`config.mk`:
```
export PLATFORM = asap7
export DESIGN_NAME = sensor_poll_scheduler
export DESIGN_NICKNAME = d
export VERILOG_FILES = /design/src/rtl/sensor_poll_scheduler.sv
export SDC_FILE = /design/constraint.sdc
export NUM_CORES = 1
export LEC_CHECK = 0
export BUFFER_PORTS_ARGS = -buffer_cell BUFx2_ASAP7_75t_R
export CAP_MARGIN = 10
export CORE_ASPECT_RATIO = 0.7
export CORE_UTILIZATION = 25
export CORNER = TC
export CTS_BUF_LIST = BUFx8_ASAP7_75t_R BUFx16f_ASAP7_75t_R
export CTS_CLUSTER_DIAMETER = 15
export DETAILED_ROUTE_END_ITERATION = 16
export GPL_TIMING_DRIVEN = 0
export PLACE_DENSITY = 0.5
export SETUP_SLACK_MARGIN = 30.0
export SYNTH_ARGS = -nofsm -noshare
export SYNTH_HDL_FRONTEND = slang
export SYNTH_SLANG_ARGS = --single-unit
export TNS_END_PERCENT = 100
```
`constraint.sdc`:
```
# times in ps, capacitances in fF
create_clock -name clk -period 441 [get_ports clk]
set_input_delay 0 -clock clk [delete_from_list [all_inputs] [get_ports clk]]
set_output_delay 0 -clock clk [all_outputs]
set_load 5 [all_outputs]
```
`src/rtl/sensor_poll_scheduler.sv`:
```
// Sensor poll scheduler: a prescaled base tick drives four per-channel poll timers,
// and pending requests are served one at a time on a shared converter in round-robin order.
module sensor_poll_scheduler #(
    parameter int unsigned PRESCALE = 100000,
    parameter int unsigned TIMEOUT  = 1000
) (
    input  logic        clk,
    input  logic        rst,
    input  logic        en,
    input  logic [31:0] period,
    input  logic        done,
    output logic        start,
    output logic [1:0]  ch,
    output logic        busy,
    output logic        tick,
    output logic [3:0]  pending,
    output logic [3:0]  overrun,
    output logic        timeout_err
);

    typedef enum logic [1:0] {IDLE, START, WAIT} state_t;

    localparam logic [31:0] PRE_LAST  = 32'(PRESCALE - 1);
    localparam logic [31:0] WAIT_LAST = 32'(TIMEOUT - 1);

    state_t      state;
    state_t      state_next;
    logic [31:0] pre_cnt;
    logic [7:0]  chan_cnt [4];
    logic [31:0] wait_cnt;
    logic [1:0]  last_served;
    logic [3:0]  due;
    logic [3:0]  clear;
    logic        finish;
    logic        timed_out;
    logic        pick_valid;
    logic [1:0]  pick;
    logic [1:0]  rr_idx;

    always_ff @(posedge clk) begin
        if (rst || !en) begin
            pre_cnt <= '0;
            tick    <= 1'b0;
        end else begin
            tick    <= (pre_cnt == PRE_LAST);
            pre_cnt <= (pre_cnt == PRE_LAST) ? 32'd0 : pre_cnt + 32'd1;
        end
    end

    always_comb begin
        due = '0;
        for (int k = 0; k < 4; k++) begin
            due[k] = tick && (period[8*k +: 8] != 8'd0) && (chan_cnt[k] <= 8'd1);
        end
    end

    // A counter at 0 after reset makes the channel fire on its first tick.
    always_ff @(posedge clk) begin
        if (rst) begin
            for (int k = 0; k < 4; k++) begin
                chan_cnt[k] <= '0;
            end
        end else begin
            for (int k = 0; k < 4; k++) begin
                if (period[8*k +: 8] == 8'd0) begin
                    chan_cnt[k] <= '0;
                end else if (tick) begin
                    chan_cnt[k] <= (chan_cnt[k] <= 8'd1) ? period[8*k +: 8]
                                                         : chan_cnt[k] - 8'd1;
                end
            end
        end
    end

    always_comb begin
        finish    = (state == WAIT) && (done || (wait_cnt == WAIT_LAST));
        timed_out = (state == WAIT) && !done && (wait_cnt == WAIT_LAST);
        clear     = finish ? (4'b0001 << ch) : 4'b0000;
    end

    // A new request landing on the cycle its predecessor is cleared is not an overrun.
    always_ff @(posedge clk) begin
        if (rst) begin
            pending     <= '0;
            overrun     <= '0;
            timeout_err <= 1'b0;
        end else begin
            pending     <= (pending & ~clear) | due;
            overrun     <= overrun | (due & pending & ~clear);
            timeout_err <= timeout_err | timed_out;
        end
    end

    always_comb begin
        pick_valid = 1'b0;
        pick       = last_served;
        rr_idx     = '0;
        for (int i = 1; i <= 4; i++) begin
            rr_idx = last_served + 2'(i);
            if (!pick_valid && pending[rr_idx]) begin
                pick_valid = 1'b1;
                pick       = rr_idx;
            end
        end
    end

    always_ff @(posedge clk) begin
        if (rst) begin
            state <= IDLE;
        end else begin
            state <= state_next;
        end
    end

    always_comb begin
        state_next = state;
        case (state)
            IDLE:    if (en && pick_valid) state_next = START;
            START:   state_next = WAIT;
            WAIT:    if (finish) state_next = IDLE;
            default: state_next = IDLE;
        endcase
    end

    always_comb begin
        start = (state == START);
        busy  = (state == START) || (state == WAIT);
    end

    // last_served starts at 3 so channel 0 wins the first arbitration.
    always_ff @(posedge clk) begin
        if (rst) begin
            ch          <= 2'd0;
            last_served <= 2'd3;
            wait_cnt    <= '0;
        end else begin
            if (state == IDLE && en && pick_valid) begin
                ch <= pick;
            end
            if (finish) begin
                last_served <= ch;
            end
            wait_cnt <= (state == WAIT) ? wait_cnt + 32'd1 : 32'd0;
        end
    end

endmodule
```
`asap7_excerpts/config.mk`:
```
# From asap7/config.mk (excerpt)
# The design's config.mk overrides what is set with ?=.
export DONT_USE_CELLS          = *x1p*_ASAP7* *xp*_ASAP7*
export DONT_USE_CELLS          += SDF* ICG*
export PLACE_DENSITY ?= 0.60
export MIN_ROUTING_LAYER       ?= M2
export MIN_CLK_ROUTING_LAYER   ?= M4
export MAX_ROUTING_LAYER       ?= M7
```
`asap7_excerpts/tech.lef`:
```
# From asap7/lef/asap7_tech_1x_201209.lef (excerpt)
LAYER M2
  TYPE ROUTING ;
  DIRECTION HORIZONTAL ;
  WIDTH 0.018 ;
  PITCH 0.045 0.036 ;
END M2
LAYER M3
  TYPE ROUTING ;
  DIRECTION VERTICAL ;
  PITCH 0.036 ;
  WIDTH 0.018 ;
END M3
LAYER M4
  TYPE ROUTING ;
  DIRECTION HORIZONTAL ;
  PITCH 0.048 ;
  WIDTH 0.024 ;
END M4
LAYER M5
  TYPE ROUTING ;
  DIRECTION VERTICAL ;
  PITCH 0.048 ;
  WIDTH 0.024 ;
END M5
LAYER M6
  TYPE ROUTING ;
  DIRECTION HORIZONTAL ;
  PITCH 0.064 ;
  WIDTH 0.032 ;
END M6
LAYER M7
  TYPE ROUTING ;
  DIRECTION VERTICAL ;
  PITCH 0.064 ;
  WIDTH 0.032 ;
  TYPE ROUTING ;
  DIRECTION VERTICAL ;
END M7
# From asap7/lef/asap7sc7p5t_28_R_1x_220121a.lef (excerpt)
SITE asap7sc7p5t
  CLASS CORE ;
  SIZE 0.054 BY 0.270 ;
END asap7sc7p5t
```
`asap7_excerpts/setRC.tcl`:
```
# From asap7/setRC.tcl (excerpt)
# kohm/um and fF/um, for estimates until the routed wires are extracted.
set_layer_rc -layer M2 -resistance 4.62311E-02 -capacitance 1.84542E-01
set_layer_rc -layer M3 -resistance 3.63251E-02 -capacitance 1.53955E-01
set_layer_rc -layer M4 -resistance 2.03083E-02 -capacitance 1.89434E-01
set_layer_rc -layer M5 -resistance 1.93005E-02 -capacitance 1.71593E-01
set_layer_rc -layer M6 -resistance 1.18619E-02 -capacitance 1.76146E-01
set_layer_rc -layer M7 -resistance 1.25311E-02 -capacitance 1.47030E-01
set_wire_rc -signal -resistance 3.23151E-02 -capacitance 1.73323E-01
set_wire_rc -clock -resistance 5.13971E-02 -capacitance 1.44549E-01
```
`asap7_excerpts/cells.lib`:
```
/* Excerpt of the cell library that the flow read, with its values unchanged. Cells: for some kinds
   of gate, the type with the most total area after synthesis of the first run. It also covers part
   of the worst setup path after synthesis of the first run. Delay tables are given for some arcs of
   that path, cut to the rows and columns near its slews and loads. Of an arc's conditions, only
   those that set its delay on the path are kept. The other tables are samples, cut to their first
   index points. Units and nominal conditions, the same in each file, are given once. Everything
   else is left out. */
/* asap7/lib/NLDM/asap7sc7p5t_INVBUF_RVT_TT_nldm_220122.lib.gz */
library (asap7sc7p5t_INVBUF_RVT_TT_nldm_211120) {
  delay_model : table_lookup;
  capacitive_load_unit (1,ff);
  leakage_power_unit : "1pW";
  time_unit : "1ps";
  voltage_unit : "1V";
  nom_temperature : 25;
  nom_voltage : 0.7;
  operating_conditions (PVT_0P7V_25C) {
    process : 1;
    temperature : 25;
    voltage : 0.7;
  }
  lu_table_template (delay_template_7x7_x1) {
    variable_1 : input_net_transition;
    variable_2 : total_output_net_capacitance;
  }
  cell (BUFx3_ASAP7_75t_R) {
    area : 0.08748;
    pin (Y) {
      direction : output;
      function : "A";
      timing () {
        related_pin : "A";
        timing_sense : positive_unate;
        timing_type : combinational;
        cell_fall (delay_template_7x7_x1) {
          index_1 ("5, 10, 20");
          index_2 ("1.44, 2.88, 5.76");
          values ( \
            "16.6395, 18.8667, 22.6254", \
            "18.3329, 20.5664, 24.3236", \
            "22.0225, 24.2364, 27.9728" \
          );
        }
      }
    }
    pin (A) {
      direction : input;
      capacitance : 0.62959;
    }
  }
}
/* asap7/lib/NLDM/asap7sc7p5t_OA_RVT_TT_nldm_211120.lib.gz */
library (asap7sc7p5t_OA_RVT_TT_nldm_211120) {
  lu_table_template (delay_template_7x7_x1) {
    variable_1 : input_net_transition;
    variable_2 : total_output_net_capacitance;
  }
  cell (OA211x2_ASAP7_75t_R) {
    area : 0.11664;
    pin (Y) {
      direction : output;
      function : "(A1 * B * C) + (A2 * B * C)";
      timing () {
        related_pin : "B";
        timing_sense : positive_unate;
        timing_type : combinational;
        when : "(A1 * !A2 * C)";
        cell_rise (delay_template_7x7_x1) {
          index_1 ("20, 40");
          index_2 ("1.44, 2.88");
          values ( \
            "30.5514, 34.6914", \
            "35.2752, 39.3389" \
          );
        }
      }
    }
    pin (A1) {
      direction : input;
      capacitance : 0.488092;
    }
    pin (A2) {
      direction : input;
      capacitance : 0.516908;
    }
    pin (B) {
      direction : input;
      capacitance : 0.393812;
    }
    pin (C) {
      direction : input;
      capacitance : 0.404454;
    }
  }
}
/* asap7/lib/NLDM/asap7sc7p5t_SEQ_RVT_TT_nldm_220123.lib */
library (asap7sc7p5t_SEQ_RVT_TT_nldm_220123) {
  lu_table_template (delay_template_7x7) {
    variable_1 : input_net_transition;
    variable_2 : total_output_net_capacitance;
  }
  power_lut_template (passive_power_template_7x1) {
    variable_1 : input_transition_time;
  }
  cell (DFFHQNx1_ASAP7_75t_R) {
    area : 0.2916;
    leakage_power () {
      value : 229.737;
    }
    pin (QN) {
      direction : output;
      function : "IQN";
      timing () {
        related_pin : "CLK";
        timing_sense : non_unate;
        timing_type : rising_edge;
        cell_fall (delay_template_7x7) {
          index_1 ("5, 10");
          index_2 ("2.88, 5.76, 11.52");
          values ( \
            "58.9449, 71.3712, 92.0028", \
            "60.6831, 73.1098, 93.7363" \
          );
        }
      }
    }
    pin (CLK) {
      direction : input;
      capacitance : 0.474736;
      internal_power () {
        when : "(!D * !QN)";
        fall_power (passive_power_template_7x1) {
          index_1 ("5, 10");
          values ( \
            "0.573837, 0.570405" \
          );
        }
      }
    }
    pin (D) {
      direction : input;
      capacitance : 0.558822;
    }
    ff (IQN,IQNN) {
      clocked_on : "CLK";
      next_state : "!D";
    }
  }
}
/* asap7/lib/NLDM/asap7sc7p5t_SIMPLE_RVT_TT_nldm_211120.lib.gz */
library (asap7sc7p5t_SIMPLE_RVT_TT_nldm_211120) {
  lu_table_template (delay_template_7x7_x1) {
    variable_1 : input_net_transition;
    variable_2 : total_output_net_capacitance;
  }
  power_lut_template (power_template_7x7_x1) {
    variable_1 : input_transition_time;
    variable_2 : total_output_net_capacitance;
  }
  cell (AND3x1_ASAP7_75t_R) {
    area : 0.08748;
    leakage_power () {
      value : 100.76;
    }
    pin (Y) {
      direction : output;
      function : "(A * B * C)";
      internal_power () {
        related_pin : "C";
        rise_power (power_template_7x7_x1) {
          index_1 ("5, 10, 20");
          index_2 ("0.72, 1.44");
          values ( \
            "0.0961498, 0.100344", \
            "0.092988, 0.09699", \
            "0.0883267, 0.0919577" \
          );
        }
      }
    }
    pin (A) {
      direction : input;
      capacitance : 0.589755;
    }
    pin (B) {
      direction : input;
      capacitance : 0.553015;
    }
    pin (C) {
      direction : input;
      capacitance : 0.55229;
    }
  }
  cell (NAND2x1_ASAP7_75t_R) {
    area : 0.08748;
    leakage_power () {
      value : 91.2355;
    }
    pin (Y) {
      direction : output;
      function : "(!A) + (!B)";
    }
    pin (A) {
      direction : input;
      capacitance : 0.990183;
    }
    pin (B) {
      direction : input;
      capacitance : 0.990331;
    }
  }
  cell (OR3x1_ASAP7_75t_R) {
    area : 0.08748;
    leakage_power () {
      value : 98.7865;
    }
    pin (Y) {
      direction : output;
      function : "(A) + (B) + (C)";
    }
    pin (A) {
      direction : input;
      capacitance : 0.591509;
    }
    pin (B) {
      direction : input;
      capacitance : 0.553062;
    }
    pin (C) {
      direction : input;
      capacitance : 0.553348;
    }
  }
  cell (OR5x1_ASAP7_75t_R) {
    area : 0.11664;
    pin (Y) {
      direction : output;
      function : "(A) + (B) + (C) + (D) + (E)";
      timing () {
        related_pin : "A";
        timing_sense : positive_unate;
        timing_type : combinational;
        cell_fall (delay_template_7x7_x1) {
          index_1 ("20, 40");
          index_2 ("0.72, 1.44");
          values ( \
            "39.6662, 44.2094", \
            "45.0645, 49.4377" \
          );
        }
      }
      timing () {
        related_pin : "C";
        timing_sense : positive_unate;
        timing_type : combinational;
        cell_fall (delay_template_7x7_x1) {
          index_1 ("10, 20, 40");
          index_2 ("2.88, 5.76");
          values ( \
            "55.9246, 67.7961", \
            "57.9767, 69.8347", \
            "61.8386, 73.7033" \
          );
        }
      }
    }
    pin (A) {
      direction : input;
      capacitance : 0.516661;
    }
    pin (B) {
      direction : input;
      capacitance : 0.469667;
    }
    pin (C) {
      direction : input;
      capacitance : 0.468006;
    }
    pin (D) {
      direction : input;
      capacitance : 0.468636;
    }
    pin (E) {
      direction : input;
      capacitance : 0.505944;
    }
  }
}
```
; ---- Yosys cells after proc, flatten, opt, wreduce, memory -nomap -nowiden
; Memories as Yosys holds them, arrays and structs flattened.
; Cells that the tools add are included.
[classes]
n_addsub = 9
multipliers = 0
n_div = 0
n_lt_le_gt_ge = 8
n_eq_ne = 6
shift = 1
mux = 59
bitwise_logic = 16
reduce_logical = 37
[op_table]
columns = operator, n
row1 = two-way mux 8 bit, 12
row2 = "adder 32 x 1 -> 32 bit, second input constant", 2
row3 = two-way mux 1 bit, 35
row4 = "== test 32 x 10 -> 1 bit, second input constant", 1
row5 = "== test 32 x 17 -> 1 bit, second input constant", 1
row6 = "<= comparator 8 x 1 -> 1 bit, second input constant", 4
row7 = zero test 8 bit, 4
row8 = nonzero test 8 bit, 4
row9 = "subtractor 8 x 1 -> 8 bit, second input constant", 4
row10 = logical AND 1 bit, 17
row11 = AND 4 bit, 3
row12 = "< comparator 2 x 3 -> 1 bit, second input constant", 4
row13 = two-way mux 2 bit, 6
row14 = OR 1 bit, 9
row15 = binary-select mux 1 bit (select 2 bit), 4
row16 = OR 4 bit, 2
row17 = one-hot mux 2 bit (3 select lines), 1
row18 = zero test 1 bit, 5
row19 = "adder 2 bit, second input constant", 2
row20 = two-way mux 4 bit, 1
row21 = "!= test 2 bit, second input constant", 2
row22 = NOT 4 bit, 1
row23 = OR reduction 2 bit, 2
row24 = "<< shifter 1 x 2 -> 4 bit, first input constant", 1
row25 = other kinds (7), 9
[totals]
regBits = 80
latchBits = 0
ram_bits = 32
romBits = 0
input_bits = 36
output_inout_bits = 14
wordCells = 146
mem_count = 1
[mem_list]
columns = name, depth, word_bits, rd, rd_clocked_by_memory_dff, wr, line
row1 = chan_cnt, 4, 8, 4, 0, 4, 29  ; logic [7:0] chan_cnt [4];

; ---- Logic depth before layout (Yosys ltp)
; Gate-level depths: netlist of the first run.
[logic_depth]
ltp_word = 16
mapped_depth = 8
ltp_nobuf = 5

; ---- Worst setup path after synthesis of the first run
; OpenSTA, ideal clock, no wires.
[synth_timing]
kind = register to register
start = reg pre_cnt[0]
end = reg pre_cnt[21]
setup_time_ps = 20.2
t_arrival_ps = 324.1
t_required_ps = 420.8
setup_slack_ps = 96.7
stages_incl_launch_ff = 8
n_path_buf = 2
synth_period_minus_slack_ps = 344.3
path_cell_list = DFFHQNx1 -> OR5x1 -> BUFx3 -> OR5x1 -> OR5x1 -> BUFx6f -> OAI21x1 -> OA211x2
[synth_between]
elab_chain_cells = 2
elab_cells_between_ends = 3
classes_between = add/sub: 1 / eq/ne: 1 / reduce/logical: 1
[synth_rtl]
columns = element, line
row1 = from (decl), 28  ; logic [31:0] pre_cnt;
row2 = from (signal assigned), 46  ; pre_cnt <= (pre_cnt == PRE_LAST) ? 32'd0 : pre_cnt + 32'd1;
row3 = "parallel branches: the longest is 2 deep, another holds adder 32 x 1 -> 32 bit", --
; Several ways; the timed one is not identified.
; A chain may end at the register's enable or synchronous reset.

; ---- Worst setup path after layout of the first run
; Ends and elaborated chain as after synthesis.

; ---- The excerpt's cells in the synthesized netlist of the first run
[synth_cell_usage]
columns = cell_type, n, total_area_um2
row1 = DFFHQNx1, 112, 32.659
row2 = AND3x1, 76, 6.648
row3 = NAND2x1, 46, 4.024
row4 = OR3x1, 45, 3.937
row5 = OA211x2, 11, 1.283
row6 = OR5x1, 8, 0.933
row7 = BUFx3, 2, 0.175
row8 = other types (25), 348, 35.634
row9 = all cells, 648, 85.293

; ---- Slew, load and delay along the worst setup path after synthesis of the first run
; OpenSTA, ideal clock, no wires.
[synth_path_start]
kind = register to register
launch_clock_arrival_ps = 0.0
[synth_arcs]
columns = cell_type, pins, edges, input_transition_ps, fanout, output_load_fF, cell_delay_ps, out_arrival_ps
row1 = DFFHQNx1, CLK -> QN, rise -> fall, 0.0, 5, 3.59, 60.3, 60.3
row2 = OR5x1, A -> Y, fall -> fall, 39.5, 1, 0.63, 44.4, 104.7
row3 = BUFx3, A -> Y, fall -> fall, 15.6, 8, 5.20, 25.6, 130.3
row4 = OR5x1, D -> Y, fall -> fall, 16.3, 5, 3.07, 59.7, 190.0
row5 = OR5x1, C -> Y, fall -> fall, 33.0, 5, 3.90, 64.7, 254.7
row6 = BUFx6f, A -> Y, fall -> fall, 38.2, 10, 7.27, 30.1, 284.7
row7 = OAI21x1, A2 -> Y, fall -> rise, 13.9, 1, 0.39, 11.3, 296.1
row8 = OA211x2, B -> Y, rise -> rise, 20.2, 1, 0.56, 28.1, 324.1
[synth_path_end]
t_arrival_ps = 324.1
t_required_ps = 420.8
setup_slack_ps = 96.7

==> results of run 1 <==
==> layout make-up <==
cell class,count,share of cell area
sequential,112,0.3249
buffer,24,0.01842
tap,112,0.03249
multi-input combinational,476,0.4895
inverter,36,0.01566
timing repair buffer,124,0.08992
clock inverter,5,0.007107
clock buffer,11,0.02204
==> power breakdown <==
part	switching [mW]	internal, mW	leakage (nW)
Clock	0.113	0.107	3.78
Combinational	0.0150	0.0191	67.3
Sequential	0.000391	0.299	24.5
Total	0.129	0.426	95.5
==> cells in the mapped netlist <==
cell type,number,area [um2]
AO31x2,4,0.9331
AO22x1,2,0.2624
OR4x1,23,2.347
NOR2x1,18,1.575
XOR2x2,12,1.925
AOI211x1,2,0.3499
BUFx3,2,0.1750
NAND2x1,46,4.024
BUFx2,21,1.531
AND4x1,20,2.041
AND3x2,1,0.1021
INVx1,36,1.575
AND2x2,28,2.449
AO32x1,3,0.3499
AO221x1,4,0.5832
AND5x1,9,1.050
OA21x2,23,2.347
OR3x1,45,3.937
BUFx6f,1,0.1458
NAND3x1,2,0.3208
OAI22x1,20,2.916
AOI22x1,1,0.1458
OR5x1,8,0.9331
NOR3x1,5,0.8019
OAI21x1,30,3.499
AOI21x1,26,3.033
AO21x1,27,2.362
XNOR2x2,5,0.8019
AND3x1,76,6.648
DFFHQNx1,112,32.66
OR2x2,25,2.187
OA211x2,11,1.283
==> path summary, 6_finish.rpt <==
check	endpoint	start	depth (start not counted)
worst max-delay path	pre_cnt[21]	pre_cnt[0]	7
worst min-delay path	chan_cnt[3][4]	period[28]	6
worst max register to register	pre_cnt[21]	pre_cnt[0]	7
worst min register to register	overrun[2]	overrun[2]	1
==> critical path, cell delays in order, from the launching register on <==
cell	delay [ps]
DFFHQNx1	70
OR5x1	46
BUFx3	27
OR5x1	67
OR5x1	71
BUFx6f	33
OAI21x1	12
OA211x2	29
==> logic make-up after synthesis <==
kind of cell	Yosys count	share of synthesized area
AO/OA/AOI/OAI	153	0.2118
XOR/XNOR	17	0.03197
buffers and inverters	60	0.04017
flip-flops	112	0.3829
AND/OR/NAND/NOR	306	0.3332
==> what timing repair did <==
action	4_1_cts	5_1_grt
hold buffers	76	0
hold endpoints to repair	40	0
setup buffers	0	0
==> per-layer routing <==
layer | GRT usage | routed length [um] | up-vias
M7 | 0 | 0 | -
M6 | 0 | 0 | 0
M5 | 0.01024 | 34 | 0
M4 | 0.01910 | 116 | 44
M3 | 0.08439 | 707 | 222
M2 | 0.1427 | 898 | 3481
M1 | - | - | 2630
==> state kept, by name, indices dropped and copies added, names as in the netlist <==
register / count
ch: 2
chan_cnt: 32
last_served: 2
overrun: 4
pending: 4
pre_cnt: 32
state: 2
tick: 1
timeout_err: 1
wait_cnt: 32
==> stage by stage <==
stage / cell area, um2 / total power, mW / hold slack, ps
after CTS: 100.5 / 0.5611 / 4.251
after floorplan: 85.29 / 0.3269 / 2.770
after global placement: 92.06 / 0.3362 / 26.78
final: 100.5 / 0.5547 / 7.528
after global routing: 100.5 / 0.5717 / 5.258
after detailed placement: 92.06 / 0.3361 / 27.01
==> flow_metrics.env, run 1 <==
export IMPL_grt_max_degree=20
export IMPL_clock_skew_final_ps=4.290
export IMPL_status="complete, no violations"
export IMPL_syn_nets=684
export IMPL_final_common_cell="BUFx2"
export IMPL_tightest_slew_ps=105.8
export IMPL_cts_resized=0
export IMPL_grt_pass1_wl_mm=2.852
export IMPL_std_cell_rows=56
export IMPL_clk_pin_slew_worst_paths_ps=21
export IMPL_powerDensity_nw_per_um2=5518
export IMPL_maxSlewHeadroom=0.6693
export IMPL_multi_input_comb_area_um2=49.21
export IMPL_syn_to_final_growth_pct=17.86
export IMPL_root_buffer="BUFx8"
export IMPL_pin_count=50
export IMPL_dieArea_um2=420.2
export IMPL_antenna_cells=0
export IMPL_end_kind="flip-flop"
export IMPL_drcViolationCount=0
export IMPL_place_ws_ps=70.58
export IMPL_yosysUniqueCellTypes=32
export IMPL_post_place_cells=808
export IMPL_grt_pass1_vias=5734
export IMPL_die_h_um=17.45
export IMPL_fin_setup_tns_ps=0
export IMPL_yosysSeqAreaShare=0.3829
export IMPL_io_buffers=48
export IMPL_finalNetCount=819
export IMPL_cts_sinks=112
export IMPL_r2r_setup_slack_ps=72
export IMPL_drive_gt1_frac=0.3464
export IMPL_final_cell_mix="BUFx2, DFFHQNx1, AND3x1"
export IMPL_grt_overflow_total=0
export IMPL_setup_viol=0
export IMPL_n_fill_cell=1531
export IMPL_grt_usage=0.05208
export IMPL_gp_congestion=0.5433
export IMPL_drtIter0Drc=161
export IMPL_rsz0062_at_grt="no"
export IMPL_hold_violations=0
export IMPL_coreArea_um2=333.1
export IMPL_h_tree_depth=3
export IMPL_timing_max_transition_violations_final=0
export IMPL_clk_latency_ps=60
export IMPL_final_cells=900
export IMPL_ys_ff_latch=112
export IMPL_routed_wl_mm=1.757
export IMPL_ir_drop_uv=2645
export IMPL_syn_area_um2=85.29
export IMPL_worstPathRequired_ps=488
export IMPL_drt_pass1_iterations=2
export IMPL_ys_warn_count=1
export IMPL_wl_per_cell_um=1.952
export IMPL_post_route_util=0.3018
export IMPL_crit_type="flip-flop to flip-flop"
export IMPL_start_util=0.2560
export IMPL_drtAntennaViolNets=0
export IMPL_cts_tree="built"
export IMPL_p_leak_nw=95.52
export IMPL_vias=6377
export IMPL_maxCapViolations=0
export IMPL_dpl_hpwl_mm=1.296
export IMPL_worstPathMaxFanout=10
export IMPL_period_needed_ps=369.2
export IMPL_die_width_um=24.08
export IMPL_numCtsBuffers=9
export IMPL_regArea_um2=32.66
export IMPL_worstSetupStartpointType="flip-flop"
export IMPL_fin_crit_sh=0.8371
export IMPL_worst_ep_arrival_time_ps=416
export IMPL_via_per_inst=7.086
export IMPL_syn_inst=648
export IMPL_clk_path_buf_depth=2
export IMPL_worst_slack_ps=71.85
export IMPL_hold_path_class="input pin to flip-flop"
export IMPL_syn_area_per_cell_um2=0.1316
export IMPL_max_freq_mhz=2709
No activity file was read; power rests on OpenSTA's default activity.
==> inputs of run 2 (changes only) <==
--- a/config.mk
+++ b/config.mk
@@ -14,7 +14,7 @@
 export CTS_CLUSTER_DIAMETER = 15
 export DETAILED_ROUTE_END_ITERATION = 16
 export GPL_TIMING_DRIVEN = 0
-export PLACE_DENSITY = 0.5
+export PLACE_DENSITY = 0.51
 export SETUP_SLACK_MARGIN = 30.0
 export SYNTH_ARGS = -nofsm -noshare
 export SYNTH_HDL_FRONTEND = slang
==> constraint.sdc (replaced) <==
# times in ps, capacitances in fF
create_clock -name clk -period 300 [get_ports clk]
set_input_delay 0 -clock clk [delete_from_list [all_inputs] [get_ports clk]]
set_output_delay 0 -clock clk [all_outputs]
set_load 5 [all_outputs]
==> flow_metrics.env, run 2 (same netlist as run 1, synthesis figures left out) <==
export IMPL_status="finished with violations"
export IMPL_violations="negative setup slack"
export IMPL_clk_latency_ps=60
export IMPL_setup_viol=36
export IMPL_cp_cell_sequence="OR5x1 > BUFx3 > OR5x1 > OR5x2 > BUFx6f > OAI21x1 > OA211x2"
export IMPL_grt_max_degree=20
export IMPL_final_cell_mix="BUFx2, DFFHQNx1, AND3x1"
export IMPL_hold_path_class="input pin to flip-flop"
export IMPL_ir_drop_uv=3321
export IMPL_maxSlewHeadroom=0.7382
export IMPL_routed_wl_mm=1.875
export IMPL_via_per_inst=7.078
export IMPL_grt_overflow_total=0
export IMPL_io_buffers=48
export IMPL_timing_max_transition_violations_final=0
export IMPL_tightest_slew_ps=83.78
export IMPL_drive_gt1_frac=0.3971
export IMPL_multi_input_comb_area_um2=49.63
export IMPL_worstPathRequired_ps=348
export IMPL_worstPathMaxFanout=6
export IMPL_critPathTopFamily="simple AND/OR/NAND/NOR gates"
export IMPL_grt_pass1_wl_mm=3.001
export IMPL_final_common_cell="BUFx2"
export IMPL_std_cell_rows=56
export IMPL_worst_ep_arrival_time_ps=366
export IMPL_cp_slowest_cell="OR5x2"
export IMPL_dieArea_um2=420.2
export IMPL_drcViolationCount=0
export IMPL_powerDensity_nw_per_um2=7343
export IMPL_drtIter0Drc=187
export IMPL_maxCapViolations=0
export IMPL_wl_per_cell_um=1.967
export IMPL_drt_pass1_iterations=4
export IMPL_period_needed_ps=317.7
export IMPL_vias=6745
export IMPL_pin_count=50
export IMPL_hold_violations=0
export IMPL_finalNetCount=872
export IMPL_worst_slack_ps=-17.74
export IMPL_n_fill_cell=1547
export IMPL_crit_type="flip-flop to flip-flop"
export IMPL_p_leak_nw=109.9
export IMPL_antenna_cells=0
export IMPL_die_width_um=24.08
export IMPL_numCtsBuffers=9
export IMPL_drtAntennaViolNets=0
export IMPL_end_kind="flip-flop"
export IMPL_fin_crit_sh=1.059
export IMPL_root_buffer="BUFx8"
export IMPL_h_tree_depth=3
export IMPL_cts_sinks=112
export IMPL_grt_usage=0.05479
export IMPL_final_cells=953
export IMPL_clock_skew_final_ps=4.082
export IMPL_syn_to_final_growth_pct=24.75
export IMPL_dpl_hpwl_mm=1.300
export IMPL_cp_num_buf_inv=2
export IMPL_clk_path_buf_depth=2
export IMPL_clk_pin_slew_worst_paths_ps=21
export IMPL_worstSetupStartpointType="flip-flop"
export IMPL_start_util=0.2560
export IMPL_cp_slowest_stage_delay_ps=70
export IMPL_gp_congestion=0.5374
export IMPL_cts_tree="built"
export IMPL_fin_hold_ws_ps=4.271
export IMPL_max_freq_mhz=3147
export IMPL_grt_pass1_vias=5927
export IMPL_coreArea_um2=333.1
export IMPL_die_h_um=17.45
export IMPL_largestRegisters="chan_cnt (32), pre_cnt (32), wait_cnt (32)"
export IMPL_regArea_um2=32.66
export IMPL_post_place_cells=808
export IMPL_cpMostUsedCell="OR5x1"
export IMPL_rsz0062_at_grt="yes"
==> run 2: stage by stage <==
step           utilization  instance area [um2]  power [mW]  setup WS (ps)  TNS (ps)
3_5_place_dp        0.2767                92.17      0.4939         -67.21     -1199
6_report            0.3194                106.4      0.7813         -17.74    -261.7
2_1_floorplan            -                85.41      0.4805         -43.58    -473.8
4_1_cts             0.3135                104.4      0.7876         -26.77    -299.4
3_3_place_gp        0.2767                92.17      0.4942         -67.59     -1210
5_1_grt             0.3194                106.4      0.8061         -26.21    -581.9
==> run 2: path summary, 6_finish.rpt <==
path / from / endpoint / slack, ps / depth (start not counted)
worst max-delay path: pre_cnt[4] / pre_cnt[22] / -18 / 7
worst min-delay path: done / overrun[0] / 4 / 5
worst max register to register: pre_cnt[4] / pre_cnt[22] / -18 / 7
worst min register to register: overrun[0] / overrun[0] / 54 / 1
==> run 2: final cells by class <==
type,count,share of cell area
multi-input combinational,476,0.4664
sequential,112,0.3069
timing repair buffer,177,0.1374
tap,112,0.03069
buffer,24,0.02233
inverter,36,0.01494
clock buffer,9,0.01480
clock inverter,7,0.006440
==> run 2: power breakdown <==
part	switching, mW	total (mW)	leakage, nW	internal [mW]
Combinational	0.0241	0.0571	82.5	0.0329
Sequential	0.000233	0.440	24.5	0.440
Clock	0.168	0.284	2.99	0.116
==> run 2: metal layers <==
layer | wire [um] | vias to the layer above | global-route usage
M1 | - | 2735 | -
M2 | 920 | 3686 | 0.1509
M3 | 768 | 279 | 0.08755
M4 | 150 | 45 | 0.02102
M5 | 36 | 0 | 0.01054
M6 | 0 | 0 | 0
M7 | 0 | - | 0
==> run 2: tightest hold or removal path, delay by kind of cell <==
kind            cells  cell delay, ps
compound gates      2              28
buf+inv             2              33
simple gates        1              17
==> run 2: timing repair <==
item	CTS	global route
gates resized for setup	30	16
hold buffers	75	0
pin swaps	29	19
setup buffers	34	16
hold endpoints to repair	38	0
gates cloned	4	0
endpoints found under the setup margin	70	59
